### config.mk
export PLATFORM = ihp-sg13g2
export DESIGN_NAME = decode_ctrl
export DESIGN_NICKNAME = d
export VERILOG_FILES = /design/src/rtl/decode_pkg.sv /design/src/rtl/imm_ext.sv /design/src/rtl/decode_ctrl.sv
export SDC_FILE = /design/constraint.sdc
export NUM_CORES = 1
export LEC_CHECK = 0
export BUFFER_PORTS_ARGS = -buffer_cell sg13g2_buf_1
export CORE_ASPECT_RATIO = 0.9
export CORE_MARGIN = 18
export CORE_UTILIZATION = 53
export DETAILED_ROUTE_END_ITERATION = 10
export PLACE_DENSITY = 0.88
export SLEW_MARGIN = 20
export SYNTH_ARGS = -nofsm -noshare
export SYNTH_HDL_FRONTEND = slang
export SYNTH_SLANG_ARGS = --single-unit
### constraint.sdc
create_clock -name clk -period 1.2 [get_ports clk]
set_input_delay 0.24 -clock clk [delete_from_list [all_inputs] [get_ports clk]]
set_output_delay 0.24 -clock clk [all_outputs]
set_load 0.005 [all_outputs]
### src/rtl/decode_pkg.sv
// decode_pkg: shared constants and types for the instruction decode controller.
//   - opcode and ALU_1 subop encodings
//   - alu_op_e : ALU operation driven to the datapath
//   - state_e  : sequencing FSM states
package decode_pkg;

    // Opcodes, instruction bits [30:25]
    localparam logic [5:0] OpAlu1 = 6'b100000;
    localparam logic [5:0] OpAddi = 6'b101000;
    localparam logic [5:0] OpOri  = 6'b101100;
    localparam logic [5:0] OpXori = 6'b101011;
    localparam logic [5:0] OpMovi = 6'b100010;

    // ALU_1 subops, instruction bits [4:0]
    localparam logic [4:0] SubAdd   = 5'b00000;
    localparam logic [4:0] SubSub   = 5'b00001;
    localparam logic [4:0] SubAnd   = 5'b00010;
    localparam logic [4:0] SubXor   = 5'b00011;
    localparam logic [4:0] SubOr    = 5'b00100;
    localparam logic [4:0] SubSlli  = 5'b01000;
    localparam logic [4:0] SubRotri = 5'b01011;

    typedef enum logic [3:0] {
        AluAdd,
        AluSub,
        AluAnd,
        AluOr,
        AluXor,
        AluSll,
        AluRotr,
        AluMov
    } alu_op_e;

    typedef enum logic [2:0] {
        StIdle,
        StFetch,
        StDecode,
        StExecute,
        StWriteback
    } state_e;

endpackage

### src/rtl/imm_ext.sv
// imm_ext: combinational immediate selection and sign/zero extension.
// Ports:
//   i_opcode [5:0]          instruction opcode field
//   i_subop  [4:0]          ALU_1 subop field
//   i_field  [19:0]         instruction bits [19:0]
//   o_imm    [DataSize-1:0] extended immediate, 0 for non-immediate or unknown encodings
module imm_ext
    import decode_pkg::*;
#(
    parameter int unsigned DataSize = 32
) (
    input  logic [5:0]          i_opcode,
    input  logic [4:0]          i_subop,
    input  logic [19:0]         i_field,
    output logic [DataSize-1:0] o_imm
);

    always_comb begin
        o_imm = '0;
        case (i_opcode)
            OpAlu1: begin
                // Only the shift/rotate subops carry an immediate (imm5 in [14:10])
                if (i_subop == SubSlli || i_subop == SubRotri) begin
                    o_imm = {{(DataSize-5){1'b0}}, i_field[14:10]};
                end
            end
            OpAddi: o_imm = {{(DataSize-15){i_field[14]}}, i_field[14:0]};
            OpOri,
            OpXori: o_imm = {{(DataSize-15){1'b0}}, i_field[14:0]};
            OpMovi: o_imm = {{(DataSize-20){i_field[19]}}, i_field[19:0]};
            default: o_imm = '0;
        endcase
    end

endmodule

### src/rtl/decode_ctrl.sv
// decode_ctrl: multi-cycle instruction decode and sequencing controller.
// One instruction completes every 4 clocks: FETCH -> DECODE -> EXECUTE -> WRITEBACK.
// Ports:
//   clk, reset (async, active-low)
//   instruction       instruction word, captured on the FETCH->DECODE edge
//   enable_fetch      high in FETCH
//   enable_execute    high in EXECUTE
//   enable_writeback  high in WRITEBACK for a legal instruction
//   alu_op, imm_sel, imm, read_address1/2, write_address, illegal
//                     decode outputs, registered on the DECODE->EXECUTE edge
//   retired_cnt       number of legal instructions written back (wraps)
module decode_ctrl
    import decode_pkg::*;
#(
    parameter int unsigned DataSize = 32,
    parameter int unsigned AddrSize = 5
) (
    input  logic                clk,
    input  logic                reset,
    input  logic [DataSize-1:0] instruction,
    output logic                enable_fetch,
    output logic                enable_execute,
    output logic                enable_writeback,
    output alu_op_e             alu_op,
    output logic                imm_sel,
    output logic [DataSize-1:0] imm,
    output logic [AddrSize-1:0] read_address1,
    output logic [AddrSize-1:0] read_address2,
    output logic [AddrSize-1:0] write_address,
    output logic                illegal,
    output logic [15:0]         retired_cnt
);

    state_e              r_state;
    logic [DataSize-1:0] r_instr;
    logic                r_enable_fetch;
    logic                r_enable_execute;
    logic                r_enable_writeback;
    alu_op_e             r_alu_op;
    logic                r_imm_sel;
    logic [DataSize-1:0] r_imm;
    logic [AddrSize-1:0] r_read_address1;
    logic [AddrSize-1:0] r_read_address2;
    logic [AddrSize-1:0] r_write_address;
    logic                r_illegal;
    logic [15:0]         r_retired_cnt;

    logic [5:0]          w_opcode;
    logic [4:0]          w_subop;
    logic [DataSize-1:0] w_imm_ext;
    alu_op_e             w_alu_op;
    logic                w_imm_sel;
    logic                w_illegal;

    assign w_opcode = r_instr[30:25];
    assign w_subop  = r_instr[4:0];

    imm_ext #(
        .DataSize(DataSize)
    ) u_imm_ext (
        .i_opcode(w_opcode),
        .i_subop (w_subop),
        .i_field (r_instr[19:0]),
        .o_imm   (w_imm_ext)
    );

    // Decode of the latched word; an illegal word falls back to ADD with imm_sel 0.
    always_comb begin
        w_alu_op  = AluAdd;
        w_imm_sel = 1'b0;
        w_illegal = 1'b0;
        if (r_instr[31]) begin
            w_illegal = 1'b1;
        end else begin
            case (w_opcode)
                OpAlu1: begin
                    case (w_subop)
                        SubAdd:   w_alu_op = AluAdd;
                        SubSub:   w_alu_op = AluSub;
                        SubAnd:   w_alu_op = AluAnd;
                        SubXor:   w_alu_op = AluXor;
                        SubOr:    w_alu_op = AluOr;
                        SubSlli: begin
                            w_alu_op  = AluSll;
                            w_imm_sel = 1'b1;
                        end
                        SubRotri: begin
                            w_alu_op  = AluRotr;
                            w_imm_sel = 1'b1;
                        end
                        default:  w_illegal = 1'b1;
                    endcase
                end
                OpAddi: begin
                    w_alu_op  = AluAdd;
                    w_imm_sel = 1'b1;
                end
                OpOri: begin
                    w_alu_op  = AluOr;
                    w_imm_sel = 1'b1;
                end
                OpXori: begin
                    w_alu_op  = AluXor;
                    w_imm_sel = 1'b1;
                end
                OpMovi: begin
                    w_alu_op  = AluMov;
                    w_imm_sel = 1'b1;
                end
                default: w_illegal = 1'b1;
            endcase
            if (w_illegal) begin
                w_alu_op  = AluAdd;
                w_imm_sel = 1'b0;
            end
        end
    end

    // Sequencer. Enables are registered against the state being entered so they
    // are clean Moore outputs aligned with r_state.
    always_ff @(posedge clk or negedge reset) begin
        if (!reset) begin
            r_state            <= StIdle;
            r_instr            <= '0;
            r_enable_fetch     <= 1'b0;
            r_enable_execute   <= 1'b0;
            r_enable_writeback <= 1'b0;
            r_alu_op           <= AluAdd;
            r_imm_sel          <= 1'b0;
            r_imm              <= '0;
            r_read_address1    <= '0;
            r_read_address2    <= '0;
            r_write_address    <= '0;
            r_illegal          <= 1'b0;
            r_retired_cnt      <= '0;
        end else begin
            r_enable_fetch     <= 1'b0;
            r_enable_execute   <= 1'b0;
            r_enable_writeback <= 1'b0;
            case (r_state)
                StIdle: begin
                    r_state        <= StFetch;
                    r_enable_fetch <= 1'b1;
                end
                StFetch: begin
                    r_instr <= instruction;
                    r_state <= StDecode;
                end
                StDecode: begin
                    r_alu_op         <= w_alu_op;
                    r_imm_sel        <= w_imm_sel;
                    r_imm            <= w_illegal ? '0 : w_imm_ext;
                    r_read_address1  <= r_instr[19:15];
                    r_read_address2  <= r_instr[14:10];
                    r_write_address  <= r_instr[24:20];
                    r_illegal        <= w_illegal;
                    r_state          <= StExecute;
                    r_enable_execute <= 1'b1;
                end
                StExecute: begin
                    r_state            <= StWriteback;
                    r_enable_writeback <= !r_illegal;
                end
                StWriteback: begin
                    if (!r_illegal) begin
                        r_retired_cnt <= r_retired_cnt + 16'd1;
                    end
                    r_state        <= StFetch;
                    r_enable_fetch <= 1'b1;
                end
                default: r_state <= StIdle;
            endcase
        end
    end

    assign enable_fetch     = r_enable_fetch;
    assign enable_execute   = r_enable_execute;
    assign enable_writeback = r_enable_writeback;
    assign alu_op           = r_alu_op;
    assign imm_sel          = r_imm_sel;
    assign imm              = r_imm;
    assign read_address1    = r_read_address1;
    assign read_address2    = r_read_address2;
    assign write_address    = r_write_address;
    assign illegal          = r_illegal;
    assign retired_cnt      = r_retired_cnt;

endmodule

## Word level (Yosys, flattened, before mapping)

Index checks and enable logic that the tools add are counted.

| storage, ports and cells | value |
|---|---|
| register bits | 107 |
| bits of input ports | 34 |

| cells by class | value |
|---|---|
| add/subtract/negate cells | 1 |
| equality and inequality tests | 15 |
| muxes and demuxes | 19 |
| bitwise logic cells | 1 |
| reduce and logical (&&, ||, !) cells | 10 |

Operators by type and width:

| cell | number |
|---|---|
| 32-bit case mux with 4 select lines | 1 |
| 32-bit two-way mux | 1 |
| 6-bit == test, second input constant | 5 |
| 3-bit case mux with 4 select lines | 2 |
| 3-bit case mux with 6 select lines | 1 |
| 16-bit by 1-bit adder with 16-bit output, second input constant | 1 |
| 5-bit by 2-bit == test with 1-bit output, second input constant | 2 |
| 5-bit by 4-bit == test with 1-bit output, second input constant | 2 |
| 1-bit two-way mux | 9 |
| 4-bit two-way mux | 2 |
| 7-bit OR reduction | 1 |
| 3-bit by 2-bit == test with 1-bit output, second input constant | 2 |
| 2-bit OR reduction | 3 |
| 5-bit by 1-bit == test with 1-bit output, second input constant | 1 |
| 5-bit by 3-bit == test with 1-bit output, second input constant | 1 |
| 5-bit logical NOT | 1 |
| 5-bit two-way mux | 1 |
| 1-bit case mux with 2 select lines | 2 |
| 4-bit OR reduction | 1 |
| 3-bit by 1-bit == test with 1-bit output, second input constant | 1 |
| 3-bit == test, second input constant | 1 |
| 3-bit logical NOT | 1 |
| 2-bit AND reduction | 1 |
| 1-bit logical NOT | 1 |
| 2 further kinds | 2 |

## Depth between registers and ports, before layout

| logic depth | value |
|---|---|
| depth after elaboration | 7 |
| depth in mapped cells | 7 |
| gate-level depth less buffers | 6 |

## Hierarchy

From an unflattened synthesis, not the netlist that was laid out.

| unflattened totals | value |
|---|---|
| cell total of the unflattened synthesis | 416 |
| area total of the unflattened synthesis | 8393.3 sq um |

Modules (own cells, without submodules):

| module | instances | cells an instance | area an instance (sq um) |
|---|---|---|---|
| decode_ctrl | 1 | 358 | 7830.9 |
| imm_ext | 1 | 58 | 562.4 |

## Worst setup path after synthesis

OpenSTA, ideal clock, no wires.

| timing path | value |
|---|---|
| path kind | register -> register |
| from | register r_retired_cnt[0] (netlist: retired_cnt[0]) |
| to | register r_retired_cnt[15] (netlist: retired_cnt[15]) |
| library setup time | 0.122 ns |
| arrival | 0.899 ns |
| required time | 1.078 ns |
| path slack | 0.179 ns |
| cell stages (with the launch flop) | 6 |
| buffers on the path | 0 |
| clock period less this slack | 1.021 ns |
| cell sequence | dfrbpq_1 -> nand4_1 -> or4_1 -> nor3_2 -> nand3_1 -> xnor2_1 |

| between the ends | value |
|---|---|
| cells in the longest elaborated chain, start to end | 1 |

Ends and longest elaborated chain:

| element | RTL line | source |
|---|---|---|
| start: declaration | decode_ctrl.sv:46 | `logic [15:0] r_retired_cnt;` |
| start signal: assignment | decode_ctrl.sv:166 | `r_retired_cnt <= r_retired_cnt + 16'd1;` |
| 16-bit by 1-bit adder with 16-bit output | decode_ctrl.sv:166 |  |

No other way between the ends.
A chain may end at the register's enable or synchronous reset.

## Worst setup path in the final report

| timing path | value |
|---|---|
| from | register r_retired_cnt[3] (netlist: retired_cnt[3]) |
| to | register r_retired_cnt[15] (netlist: retired_cnt[15]) |

Same word-level chain as after synthesis.

==> results.cfg <==
[route]
wirelength_um = 13600
metal2Wirelength_um = 7230
via_per_inst = 5.86
wl_metal4_um = 426
drc = 0
firstDrtPassIters = 4
vias = 2925
drt_iter0_drc = 202
wl_per_cell_um = 27.3
dr_wl_metal3_um = 5990
postRouteAntennaNets = 0

[timing]
tns_ps = 0
period_share_pct = 95.2
maxSlewViolCount = 0
finalHoldViolCount = 0
maxSlewHeadroom_pct = 90.7
hold_slack_ps = 75.4
period_needed_ps = 1140
fin_skew_ps = 3.58
tightest_slew_ps = 233
finalSetupViolCount = 0
timing.fmax_mhz = 875
drv_fanout = 1

[synth]
synth.avg_cell_area_um2 = 21.1
synth.distinct_cells = 31
syn_inst = 349
synthSimpleGateAreaFrac_pct = 11.5
synth_warnings = 1
synth_compound_area_share_pct = 6.71
ys_ff_latch = 94
synth_comb_area_leader = simple AND/OR/NAND/NOR gates
syn-cell-area_um2 = 7360
synthMuxAreaShare_pct = 10.9
ys_seq_area_share_pct = 62.6
syn_nets = 383
synth-xor-area-share_pct = 3.55

[floorplan]
core_area_um2 = 13600
die_h_um = 148
start_util_pct = 54.2
die_w_um = 160
ioPinCount = 106
num_rows = 29
tapCellCount = 0
die_area_um2 = 23700

[layout]
nFillCells = 615
nets = 533
final_core_util_pct = 64.8
instances_no_fill = 499
area_growth_pct = 19.6
drive_gt1_share_pct = 9.02
diodes = 0

[placed_design]
portBuffers = 104
gp_congestion = 0.520
place_hpwl_um = 11100
place_inst = 474

[worst_setup_path]
start_kind = flop
worstSetupPathType = reg -> reg
cpMaxStageDelayCell = or4_1
crit_path_max_fanout = 3
path_cells = nand4_1 -> or4_1 -> nor3_2 -> nand3_1 -> xnor2_1
cp.arrival_ps = 1350
crit_path_end_kind = flop
cpPeakStageDelay_ps = 260
r2r_slack_ps = 60
cp_data_required_time_ps = 1410

[clock_tree]
numCtsBuffers = 17
clock_latency_ps = 330
clk_path_buf_depth = 2
cts_root_buf = buf_4
clkSlewWorstSetupHoldPaths_ps = 30
cts_tree = done
h-tree-depth = 4
cts_sinks = 94

[flow_run]
maxCapViolations = 0

[outcome]
violations = fanout limit
outcome = finished, violations left

[global_route]
grt_overflow = 0
grt_antenna_before_repair = 0
metal2_usage_pct = 20.7
grt_pass1_wl_um = 21200
grt_max_degree = 17
grt_pass1_vias = 3046
grt_use_metal4_pct = 0.137
grt_use_metal3_pct = 12.4
grt_use_total_pct = 8.04
busiest_layer = Metal2

[power_and_ir_drop]
ir_drop_uv = 14300
p_total_mw = 6.29
power.density_nw_per_um2 = 715
p_leak_nw = 361

[min_path]
hold_class = in -> reg
## layout by cell type (no fill, tap or decap), drive strengths merged, types with 5 or more instances in the layout
cell type and n:
buf 177, o21ai 24, mux2 44, nand2 29, xnor2 13, nand3 14, a21oi 18, nor2b 5
and2 7, inv 19, nor2 14, a22oi 6, nor3 6, nand4 5, dfrbpq 94, xor2 5
## critical path, delay by kind of cell (launching register included)
family | cells | cell delay, ps
DFF | 1 | 210
xor gates and xnor gates | 1 | 130
and+or+nand+nor | 4 | 690
## area by class of cell
type	count	area (µm²)	area share [%]
clock buffer	17	392	4.46
clock inverter	2	10.9	0.124
inverter	17	92.5	1.05
multi-input combinational	208	2420	27.5
sequential	94	4610	52.4
tie	1	7.26	0.0825
timing repair buffer	160	1260	14.4
## final timing paths
path | start | end | cells after the start
worst max register to register | retired_cnt[3]$_DFFE_PN0P_ | retired_cnt[15]$_DFFE_PN0P_ | 5
min in group asynchronous | reset | r_instr[15]$_DFFE_PN0P_ | 2
worst min-delay path | instruction[1] | r_instr[1]$_DFFE_PN0P_ | 3
worst min register to register | imm[12]$_DFFE_PN0P_ | imm[12]$_DFFE_PN0P_ | 2
worst max-delay path | retired_cnt[3]$_DFFE_PN0P_ | retired_cnt[15]$_DFFE_PN0P_ | 5
max in group asynchronous | reset | read_address1[4]$_DFFE_PN0P_ | 3
## flip-flops by register name, summed over array words and instances (netlist names)
name              flops
r_state               3
enable_fetch          1
read_address2         5
write_address         5
read_address1         5
alu_op                3
retired_cnt          16
enable_writeback      1
imm_sel               1
r_instr              32
illegal               1
enable_execute        1
imm                  20
## kinds of logic after synthesis
group / count (synthesis)
and+or+nand+nor: 95
buffers and inverters: 46
muxes: 44
other: 1
AOI/OAI and AO/OA: 51
xor gates and xnor gates: 18
DFF: 94
## Yosys cell counts
master	n	area, µm²
nor4_1	1	10.9
nand3_1	14	127
mux2_1	44	798
and4_1	1	14.5
or3_1	1	12.7
nor2_1	14	102
a221oi_1	2	29.0
a21oi_2	1	14.5
inv_1	17	92.5
nor3_2	1	16.3
tielo	1	7.26
buf_2	5	45.4
a22oi_1	6	65.1
nor4_2	2	43.5
buf_1	22	160
o21ai_1	24	218
and2_1	7	63.5
a21o_1	1	12.7
and3_1	1	12.7
nor2b_1	5	45.4
a21oi_1	17	154
or2_1	4	36.3
nor3_1	5	45.4
nand2b_1	4	36.3
xnor2_1	13	189
buf_8	2	47.2
nand4_1	5	54.4
dfrbpq_1	94	4600
xor2_1	5	72.6
or4_1	1	14.5
nand2_1	29	210
## layer usage
layer | part of all wire [%] | vias to the layer above
Metal4 | 3.1 | 0
Metal3 | 44 | 63
Metal5 | 0 | -
Metal1 | - | 1552
Metal2 | 53 | 1310
## per-stage QoR
step | area, µm² | setup slack, ps
after floorplan | 7360 | 179
after global placement | 8320 | 126
after detailed placement | 8320 | 8.04
after CTS | 8720 | 2.97
after global routing | 8790 | -18.2
final | 8790 | 57.0
## power by group
part / switching [mW] / total, mW / internal [mW]
clock network: 0.720 / 1.73 / 1.01
registers: 0.0466 / 4.32 / 4.28
logic: 0.123 / 0.239 / 0.116
total: 0.889 / 6.29 / 5.40
## repair_timing
item	CTS	global route
hold buffers	0	0
gates resized for setup	0	8
setup buffers	0	6
setup endpoints to repair	0	19
No activity file was read; power rests on OpenSTA's default activity.
